$ cat src/rtl/shift_seq_pkg.sv
// Shared encodings for the shift-register sequencer: command ops, register sel codes, FSM states.
package shift_seq_pkg;

  localparam logic [1:0] OP_SHL = 2'b00;
  localparam logic [1:0] OP_SHR = 2'b01;
  localparam logic [1:0] OP_SAR = 2'b10;
  localparam logic [1:0] OP_ROR = 2'b11;

  localparam logic [1:0] SEL_HOLD  = 2'b00;
  localparam logic [1:0] SEL_LEFT  = 2'b01;
  localparam logic [1:0] SEL_RIGHT = 2'b10;
  localparam logic [1:0] SEL_LOAD  = 2'b11;

  typedef enum logic [1:0] {
    ST_IDLE  = 2'b00,
    ST_LOAD  = 2'b01,
    ST_SHIFT = 2'b10,
    ST_DONE  = 2'b11
  } state_t;

endpackage

$ cat src/rtl/shift_seq_ctrl.sv
// Sequencer for an external universal shift register: one load cycle, then N shift cycles.
// Optional macro SHIFT_SEQ_ROTATE_EN enables op 11 as rotate-right; otherwise op 11 acts as SHR logical.
module shift_seq_ctrl
  import shift_seq_pkg::*;
#(
  parameter int WIDTH = 8,
  parameter int AMT_W = 4  // 2**AMT_W must exceed WIDTH
) (
  input  logic             clk,
  input  logic             sync_reset,
  input  logic             cmd_valid,
  output logic             cmd_ready,
  input  logic [1:0]       cmd_op,
  input  logic [AMT_W-1:0] cmd_amt,
  input  logic [WIDTH-1:0] cmd_data,
  input  logic             cmd_fill,
  output logic             rsp_valid,
  input  logic             rsp_ready,
  output logic [WIDTH-1:0] rsp_data,
  output logic [1:0]       sr_sel,
  output logic [WIDTH-1:0] sr_in,
  output logic             sr_rightshift,
  output logic             sr_leftshift,
  input  logic [WIDTH-1:0] sr_out,
  output logic [1:0]       dbg_state
);

  localparam logic [AMT_W-1:0] AMT_MAX = AMT_W'(WIDTH);
  localparam logic [AMT_W-1:0] AMT_ONE = AMT_W'(1);

  // Handshakes: a transfer happens on a rising edge where valid and ready are both 1.
  // cmd_valid/cmd_* and rsp_valid/rsp_data stay stable until their transfer completes.

  state_t           state;
  logic [1:0]       op_q;
  logic [WIDTH-1:0] data_q;
  logic             fill_q;
  logic [AMT_W-1:0] cnt;
  logic [1:0]       op_dec;

`ifdef SHIFT_SEQ_ROTATE_EN
  assign op_dec = cmd_op;
`else
  assign op_dec = (cmd_op == OP_ROR) ? OP_SHR : cmd_op;
`endif

  always_ff @(posedge clk) begin
    if (sync_reset) begin
      state  <= ST_IDLE;
      op_q   <= '0;
      data_q <= '0;
      fill_q <= 1'b0;
      cnt    <= '0;
    end else begin
      unique case (state)
        ST_IDLE: begin
          if (cmd_valid) begin
            op_q   <= op_dec;
            data_q <= cmd_data;
            fill_q <= cmd_fill;
            cnt    <= (cmd_amt > AMT_MAX) ? AMT_MAX : cmd_amt;
            state  <= ST_LOAD;
          end
        end
        ST_LOAD: state <= (cnt == '0) ? ST_DONE : ST_SHIFT;
        ST_SHIFT: begin
          cnt <= cnt - AMT_ONE;
          if (cnt == AMT_ONE) state <= ST_DONE;
        end
        ST_DONE: if (rsp_ready) state <= ST_IDLE;
        default: state <= ST_IDLE;
      endcase
    end
  end

  always_comb begin
    sr_sel        = SEL_HOLD;
    sr_in         = '0;
    sr_rightshift = 1'b0;
    sr_leftshift  = 1'b0;
    unique case (state)
      ST_LOAD: begin
        sr_sel = SEL_LOAD;
        sr_in  = data_q;
      end
      ST_SHIFT: begin
        if (op_q == OP_SHL) begin
          sr_sel       = SEL_LEFT;
          sr_leftshift = fill_q;
        end else begin
          sr_sel = SEL_RIGHT;
          case (op_q)
            OP_SAR:  sr_rightshift = sr_out[WIDTH-1];
`ifdef SHIFT_SEQ_ROTATE_EN
            OP_ROR:  sr_rightshift = sr_out[0];
`endif
            default: sr_rightshift = fill_q;
          endcase
        end
      end
      default: ;
    endcase
  end

  assign cmd_ready = (state == ST_IDLE) && !sync_reset;
  assign rsp_valid = (state == ST_DONE);
  assign rsp_data  = rsp_valid ? sr_out : '0;
  assign dbg_state = state;

endmodule

$ cat config.mk
export PLATFORM = asap7
export DESIGN_NAME = shift_seq_ctrl
export DESIGN_NICKNAME = d
export VERILOG_FILES = /design/src/rtl/shift_seq_pkg.sv /design/src/rtl/shift_seq_ctrl.sv
export SDC_FILE = /design/constraint.sdc
export NUM_CORES = 1
export LEC_CHECK = 0
export BUFFER_PORTS_ARGS = -buffer_cell BUFx2_ASAP7_75t_R
export CORE_UTILIZATION = 51
export CORNER = BC
export CTS_CLUSTER_SIZE = 25
export DETAILED_ROUTE_END_ITERATION = 8
export PLACE_DENSITY = 0.85
export SYNTH_ARGS = -nofsm -noshare
export SYNTH_HDL_FRONTEND = slang
export SYNTH_SLANG_ARGS = --single-unit
$ cat constraint.sdc
# times in ps, capacitances in fF
create_clock -name clk -period 250 [get_ports clk]
set_input_delay 50 -clock clk [delete_from_list [all_inputs] [get_ports clk]]
set_output_delay 50 -clock clk [all_outputs]
set_load 1 [all_outputs]
# Word level (Yosys, flattened, before mapping)
# Index checks and enable logic that the tools add are counted.
dict set report word_totals {
  reg_bits 17
  latch_bits 0
  ramBits 0
  mem_bits_ro 0
  inputBits 27
  output_inout_bits 24
  elab_cells 43
  n_memories 0
}
dict set report classes {
  add_sub_neg 1
  n_mul 0
  div 0
  n_lt_le_gt_ge 1
  n_eq_ne 9
  shift 0
  n_mux 18
  n_bitwise 0
  n_reduce_logical 9
}
# op n
set op_table {}
lappend op_table {{two-way mux 8 bit} 2}
lappend op_table {{two-way mux 2 bit} 5}
lappend op_table {{== test 2 bit, second input constant} 4}
lappend op_table {{two-way mux 4 bit} 2}
lappend op_table {{one-hot mux 2 bit (4 select lines)} 1}
lappend op_table {{one-hot mux 4 bit (2 select lines)} 1}
lappend op_table {{two-way mux 1 bit} 6}
lappend op_table {{== test 4 x 1 -> 1 bit, second input constant} 1}
lappend op_table {{> comparator 4 bit, second input constant} 1}
lappend op_table {{zero test 2 bit} 2}
lappend op_table {{zero test 4 bit} 1}
lappend op_table {{inequality test 2 bit, second input constant} 2}
lappend op_table {{one-hot mux 2 bit (2 select lines)} 1}
lappend op_table {{AND reduction 2 bit} 2}
lappend op_table {{subtractor 4 x 1 -> 4 bit, second input constant} 1}
lappend op_table {{AND reduction 3 bit} 1}
lappend op_table {{== test 2 x 1 -> 1 bit, second input constant} 1}
lappend op_table {{inequality test 2 x 1 -> 1 bit, second input constant} 1}
lappend op_table {{nonzero test 2 bit} 1}
lappend op_table {{logical AND 1 bit} 1}
lappend op_table {{zero test 1 bit} 1}

# Depth between registers and ports, before layout
# Gate-level depths: netlist (run 1).
dict set report depth {
  ltp_word 4
  depth_mapped 6
  depth_no_buf 4
}

# Worst setup path after synthesis (run 1)
# No wires, ideal clock.
dict set report synth_timing {
  path_type {register to output}
  startpoint {reg state[1] (netlist: dbg_state[1])}
  endpoint {out sr_leftshift}
  arrival_time_ps 123.8
  setup_slack_ps 76.2
  path_stages_with_launch 6
  path_buffers 1
  path_cell_list {DFFHQNx1 BUFx6f INVx3 AND2x2 AND3x1 AND2x2}
}
dict set report synth_between {
  elab_chain_len 2
}
# item line_no
set synth_rtl {}
lappend synth_rtl {{from (decl)} shift_seq_ctrl.sv:34} ;# state_t state;
lappend synth_rtl {{from (signal assigned)} shift_seq_ctrl.sv:65} ;# ST_LOAD: state <= (cnt == '0) ? ST_DONE : ST_SHIFT;
lappend synth_rtl {{== test 2 bit} shift_seq_ctrl.sv:81} ;# unique case (state)
lappend synth_rtl {{two-way mux 1 bit} shift_seq_ctrl.sv:81}
lappend synth_rtl {{to (decl)} shift_seq_ctrl.sv:23} ;# output logic sr_leftshift,
# Every way passes these cells.

# Worst setup path after layout (run 1)
dict set report layout_timing {
  startpoint {reg state[1] (netlist: dbg_state[1])}
  endpoint {out sr_sel[0]}
}
dict set report layout_between {
  elab_chain_len 2
}
# item line_no
set layout_rtl {}
lappend layout_rtl {{== test 2 bit or == test 2 x 1 -> 1 bit (tied branches)} shift_seq_ctrl.sv:81}
lappend layout_rtl {{one-hot mux 2 bit (2 select lines) (*)} shift_seq_ctrl.sv:81}
lappend layout_rtl {{to (decl)} shift_seq_ctrl.sv:20} ;# output logic [1:0] sr_sel,
# Every way passes the cells marked *; elsewhere a longest branch is shown, timed or not.

==> impl_metrics.py, run 1 <==
metrics = {
    "run_status": {
        "outcome": "completed",
    },
    "layout": {
        "layout_common_cells": "53 x BUFx2, 17 x DFFHQNx1, 13 x OA211x2, 12 x AND2x2, 12 x NOR2x1",
        "multi_input_comb_area_um2": 8.252,
        "regArea_um2": 4.957,
        "antenna_cells": 0,
        "fin_nets": 195,
        "syn_to_final_growth_pct": 32.30,
        "final_common_cell": "BUFx2",
        "drive_gt1_share_pct": 55.09,
        "stdcell_count": 205,
        "nFillCells": 145,
    },
    "timing": {
        "finalCriticalPeriod_ps": 222.8,
        "hold_violations": 0,
        "fmax_mhz": 4488,
        "fin_setup_tns_ps": 0,
        "slew_headroom_pct": 80.56,
        "setup_viol": 0,
        "grt_setup_unrepaired": "false",
        "finalClockSkew_ps": 2.114,
        "worst_pin_slew_ps": 62.20,
        "finalMaxSlewViolations": 0,
        "finalCritPeriodShare_pct": 89.12,
    },
    "run": {
        "max-cap-violations": 0,
    },
    "power": {
        "cellPowerDensity_nw_per_um2": 17380,
        "leakage_uw": 0.01170,
        "ir_drop_mv": 7.844,
    },
    "setup_path": {
        "regToRegSetupSlack_ps": 80,
        "critPathRequiredTime_ps": 200,
        "path_max_fanout": 9,
        "r2r-end": "fill_q",
        "critPathArrivalTime_ps": 173,
        "path_class": "reg -> out",
        "cp-start-kind": "flop",
        "end_kind": "output port",
        "r2r_start": "dbg_state[1]",
        "critical_path.endpoint": "sr_sel[0]",
        "ff2ff_path_depth": 5,
        "critPathLaunch": "dbg_state[1]",
    },
    "min_path": {
        "hold_path_class": "in -> reg",
        "holdPathStages": 2,
    },
    "floorplan": {
        "die_x_um": 7.338,
        "core_area_um2": 27.15,
        "die-area_um2": 53.85,
        "start_util_pct": 53.54,
        "die_h_um": 7.338,
        "ios": 51,
        "rows": 19,
    },
    "yosys": {
        "syn_inst": 116,
        "yosysWarnings": 1,
        "syn_area_per_cell_um2": 0.1253,
        "synth_cell_types": 25,
        "synth-seq-cells": 17,
        "synth_fp_nets": 143,
        "ys_seq_area_share_pct": 34.10,
        "syn_area_um2": 14.54,
    },
    "detailed_routing": {
        "vias": 1221,
        "wl_per_cell_um": 1.468,
        "m4_length_um": 31,
        "routed_via_density": 5.956,
        "dr_wl_m3_um": 135,
        "wl_m2_um": 101,
        "wl_um": 301,
        "drc_errors": 0,
        "antenna_left": 0,
        "drt_iter0_drc": 18,
        "drt_pass1_iterations": 2,
    },
    "place": {
        "gp_congestion": 0.4670,
        "numPortBuffers": 50,
        "dp_hpwl_um": 245,
        "place_inst": 201,
    },
    "cts": {
        "numCtsBuffers": 3,
        "path_clk_slew_ps": 23,
        "htreeDepth": 1,
        "cts.path.max_buffers": 2,
        "clk_latency_ps": 33,
        "root_buffer": "BUFx2",
        "cts_resized": 0,
        "clock-sinks": 17,
        "cts_setup_buffers": 0,
        "hold_buffers": 0,
        "tritoncts": "done",
    },
    "global_routing": {
        "grt_pass1_vias": 1264,
        "grt_util_all_layers_pct": 7.305,
        "grt_pass1_wl_um": 492,
        "grt_max_degree": 21,
        "grt_overflow": 0,
    },
}
-- power breakdown --
group / switching (µW) / internal, µW / leakage [µW] / total [µW]
clock network: 34.7 / 43.2 / 0.000359 / 77.9
logic: 57.7 / 59.7 / 0.00859 / 117
registers: 15.4 / 124 / 0.00275 / 139
-- flip-flops by register name, indices dropped and copies added, names as in the netlist --
| register | flops |
|---|---|
| data_q | 8 |
| cnt | 4 |
| dbg_state | 2 |
| op_q | 2 |
| fill_q | 1 |
-- routing by layer --
| metal | vias up | track usage [%] | part of all wire (%) |
|---|---|---|---|
| M7 | - | 0 | 0 |
| M6 | 0 | 0 | 0 |
| M5 | 0 | 5.021 | 11 |
| M4 | 41 | 2.818 | 10 |
| M3 | 87 | 14.33 | 45 |
| M2 | 600 | 13.85 | 34 |
| M1 | 493 | - | - |
-- Yosys cell counts (all sizes together) --
| cell type | n | share of area (%) |
|---|---|---|
| AND2 | 13 | 8.2 |
| AND3 | 7 | 4.2 |
| AND5 | 1 | 0.80 |
| AO21 | 6 | 3.6 |
| AO32 | 2 | 1.6 |
| AOI21 | 2 | 1.6 |
| AOI211 | 3 | 3.6 |
| BUF | 5 | 4.7 |
| DFFHQN | 17 | 34 |
| INV | 13 | 4.4 |
| NAND2 | 13 | 8.6 |
| NOR2 | 12 | 7.2 |
| OA21 | 3 | 2.1 |
| OA211 | 13 | 10 |
| OAI21 | 3 | 2.4 |
| OR2 | 2 | 1.2 |
| XNOR2 | 1 | 1.1 |
-- cell families after synthesis --
family / count (synthesis) / synth area share (%)
AO/OA/AOI/OAI: 32 / 25.38
XOR/XNOR: 1 / 1.103
buffers and inverters: 18 / 9.127
flip-flops: 17 / 34.10
AND/OR/NAND/NOR: 48 / 30.29
-- through the flow --
step	total power (µW)	hold slack [ps]	util, %	worst slack (ps)	area (µm²)
floorplan	238.7	45.26	-	76.21	14.54
global placement	258.5	49.25	69.17	68.57	18.78
detailed placement	260.4	49.83	69.17	66.53	18.78
CTS	334.9	26.33	70.84	26.77	19.23
global route	343.8	26.27	70.84	19.36	19.23
finish	334.2	26.55	70.84	27.20	19.23
-- area by class of cell --
cell class,instances,area share [%]
clock buffers,4,2.350
inverters,13,3.336
multi-input cells,81,42.91
flip-flops and latches,17,25.78
well taps,38,5.762
repair buffers,52,19.86
-- how the worst min path moves through the flow --
stage                    start  endpoint
global route        sync_reset    cnt[1]
finish              sync_reset    cnt[1]
detailed placement      cnt[1]    cnt[1]
CTS                 sync_reset    cnt[1]
floorplan           sync_reset    cnt[0]
global placement        cnt[1]    cnt[1]
-- critical path, stage by stage, from the launching register on --
cell      delay [ps]
DFFHQNx1          46
BUFx3             25
NAND2x2           23
INVx1             12
OR2x2             18
BUFx2             13
Note: power is estimated with default switching activity, not from simulation.
==> run 2: changes to the inputs <==
--- a/config.mk
+++ b/config.mk
@@ -10,6 +10,7 @@
 export CORNER = BC
 export CTS_CLUSTER_SIZE = 25
 export DETAILED_ROUTE_END_ITERATION = 8
+export GPL_TIMING_DRIVEN = 0
 export PLACE_DENSITY = 0.85
 export SYNTH_ARGS = -nofsm -noshare
 export SYNTH_HDL_FRONTEND = slang
==> impl_metrics.py, run 2 (synthesized netlist as in run 1, its figures left out) <==
metrics = {
    "floorplan": {
        "die_h_um": 7.338,
        "die_x_um": 7.338,
        "die-area_um2": 53.85,
        "start_util_pct": 53.54,
        "ios": 51,
        "core_area_um2": 27.15,
        "rows": 19,
    },
    "power": {
        "ir_drop_mv": 8.901,
        "cellPowerDensity_nw_per_um2": 17300,
        "leakage_uw": 0.01229,
    },
    "place": {
        "place_inst": 204,
        "dp_slack_ps": 56.71,
        "dp_hpwl_um": 258.1,
        "numPortBuffers": 50,
        "gp_congestion": 0.4712,
    },
    "setup_path": {
        "cp_cell_sequence": "BUFx6f -> INVx3 -> AND2x2 -> AND3x1 -> AND2x2 -> BUFx2",
        "path_class": "reg -> out",
        "cp-start-kind": "flop",
        "critPathRequiredTime_ps": 200,
        "path_max_fanout": 10,
        "critPathArrivalTime_ps": 183,
        "critPathSlowestCell": "DFFHQNx1",
        "ff2ff_path_depth": 6,
        "slowest_delay_ps": 41,
        "cp_common_cell": "AND2x2",
        "end_kind": "output port",
    },
    "detailed_routing": {
        "wl_um": 309,
        "drt_pass1_iterations": 2,
        "vias": 1259,
        "wl_per_cell_um": 1.486,
        "drc_errors": 0,
        "drt_iter0_drc": 8,
        "antenna_left": 0,
        "routed_via_density": 6.053,
    },
    "run_status": {
        "outcome": "completed",
    },
    "layout": {
        "layout_common_cells": "54 x BUFx2, 17 x DFFHQNx1, 13 x OA211x2, 12 x AND2x2, 12 x NOR2x1",
        "fin_nets": 198,
        "syn_to_final_growth_pct": 35.81,
        "final_common_cell": "BUFx2",
        "stdcell_count": 208,
        "drive_gt1_share_pct": 55.88,
        "top_register": "data_q",
        "top_regs": "data_q (8), cnt (4)",
        "multi_input_comb_area_um2": 8.252,
        "regArea_um2": 4.957,
        "nFillCells": 142,
        "antenna_cells": 0,
        "largest_register_ffs": 8,
    },
    "cts": {
        "cts_resized": 0,
        "cts_setup_buffers": 0,
        "path_clk_slew_ps": 22,
        "tritoncts": "done",
        "clock-sinks": 17,
        "root_buffer": "BUFx2",
        "clk_latency_ps": 33,
        "cts.path.max_buffers": 2,
        "htreeDepth": 1,
        "numCtsBuffers": 3,
        "hold_buffers": 0,
    },
    "timing": {
        "hold_slack_ps": 27.51,
        "finalClockSkew_ps": 2.296,
        "finalMaxSlewViolations": 0,
        "grt_setup_unrepaired": "false",
        "fin_setup_tns_ps": 0,
        "setup_viol": 0,
        "hold_violations": 0,
        "finalCriticalPeriod_ps": 233.0,
        "slew_headroom_pct": 86.66,
        "timing.final.ws_setup_ps": 16.99,
        "worst_pin_slew_ps": 42.70,
        "finalCritPeriodShare_pct": 93.20,
        "fmax_mhz": 4292,
    },
    "global_routing": {
        "grt_pass1_wl_um": 499,
        "grt_max_degree": 11,
        "grt_overflow": 0,
        "grt_pass1_vias": 1283,
        "grt_util_all_layers_pct": 7.377,
    },
    "min_path": {
        "holdPathStages": 2,
        "hold_path_class": "in -> reg",
    },
    "run": {
        "max-cap-violations": 0,
    },
}
## run 2: cell count changes in the layout (fill, tap and decap cells not counted)
| cell | before | now |
|---|---|---|
| BUFx6f | 0 | 1 |
| BUFx3 | 2 | 1 |
| BUFx12f | 0 | 1 |
| BUFx4f | 0 | 1 |
| BUFx2 | 53 | 54 |
## run 2: cell type report
class	instances	area share, %
Timing Repair Buffer	50	18.46
Inverter	13	3.250
Sequential cell	17	25.11
Tap cell	38	5.613
Buffer	5	3.471
Multi-Input combinational cell	81	41.80
Clock buffer	4	2.290
## run 2: worst paths after layout
kind                              startpoint      endpoint  slack (ps)
worst max-delay path            dbg_state[1]  sr_leftshift          17
worst min-delay path              sync_reset        cnt[0]          28
worst max register to register  dbg_state[1]        fill_q         104
worst min register to register  dbg_state[1]  dbg_state[1]          51
## run 2: power breakdown
part | switching [µW] | leakage [µW] | total, µW | internal, µW
sequential | 13.5 | 0.00275 | 137 | 124
clock | 33.5 | 0.000359 | 76.6 | 43.2
combinational | 61.6 | 0.00919 | 128 | 66.2
## run 2: layer usage
layer | global-route usage [%] | vias to the layer above | wire length (µm)
M6 | 0 | 0 | 0
M5 | 5.185 | 0 | 34
M4 | 2.738 | 41 | 33
M2 | 14.15 | 628 | 95
M7 | 0 | - | 0
M3 | 14.33 | 91 | 146
M1 | - | 499 | -
## run 2: critical path: cells and delay by family (launching register included)
family                 cells  cell delay (ps)
buffers and inverters      3               45
DFF                        1               41
and+or+nand+nor            3               62
## run 2: metrics by stage
| stage | util (%) | total power, µW | instance area (µm²) |
|---|---|---|---|
| finish | 72.72 | 341.5 | 19.74 |
| global route | 72.72 | 351.4 | 19.74 |
| CTS | 72.72 | 342.8 | 19.74 |
| detailed placement | 71.05 | 268.9 | 19.29 |
| global placement | 71.05 | 266.6 | 19.29 |
| floorplan | - | 238.7 | 14.54 |
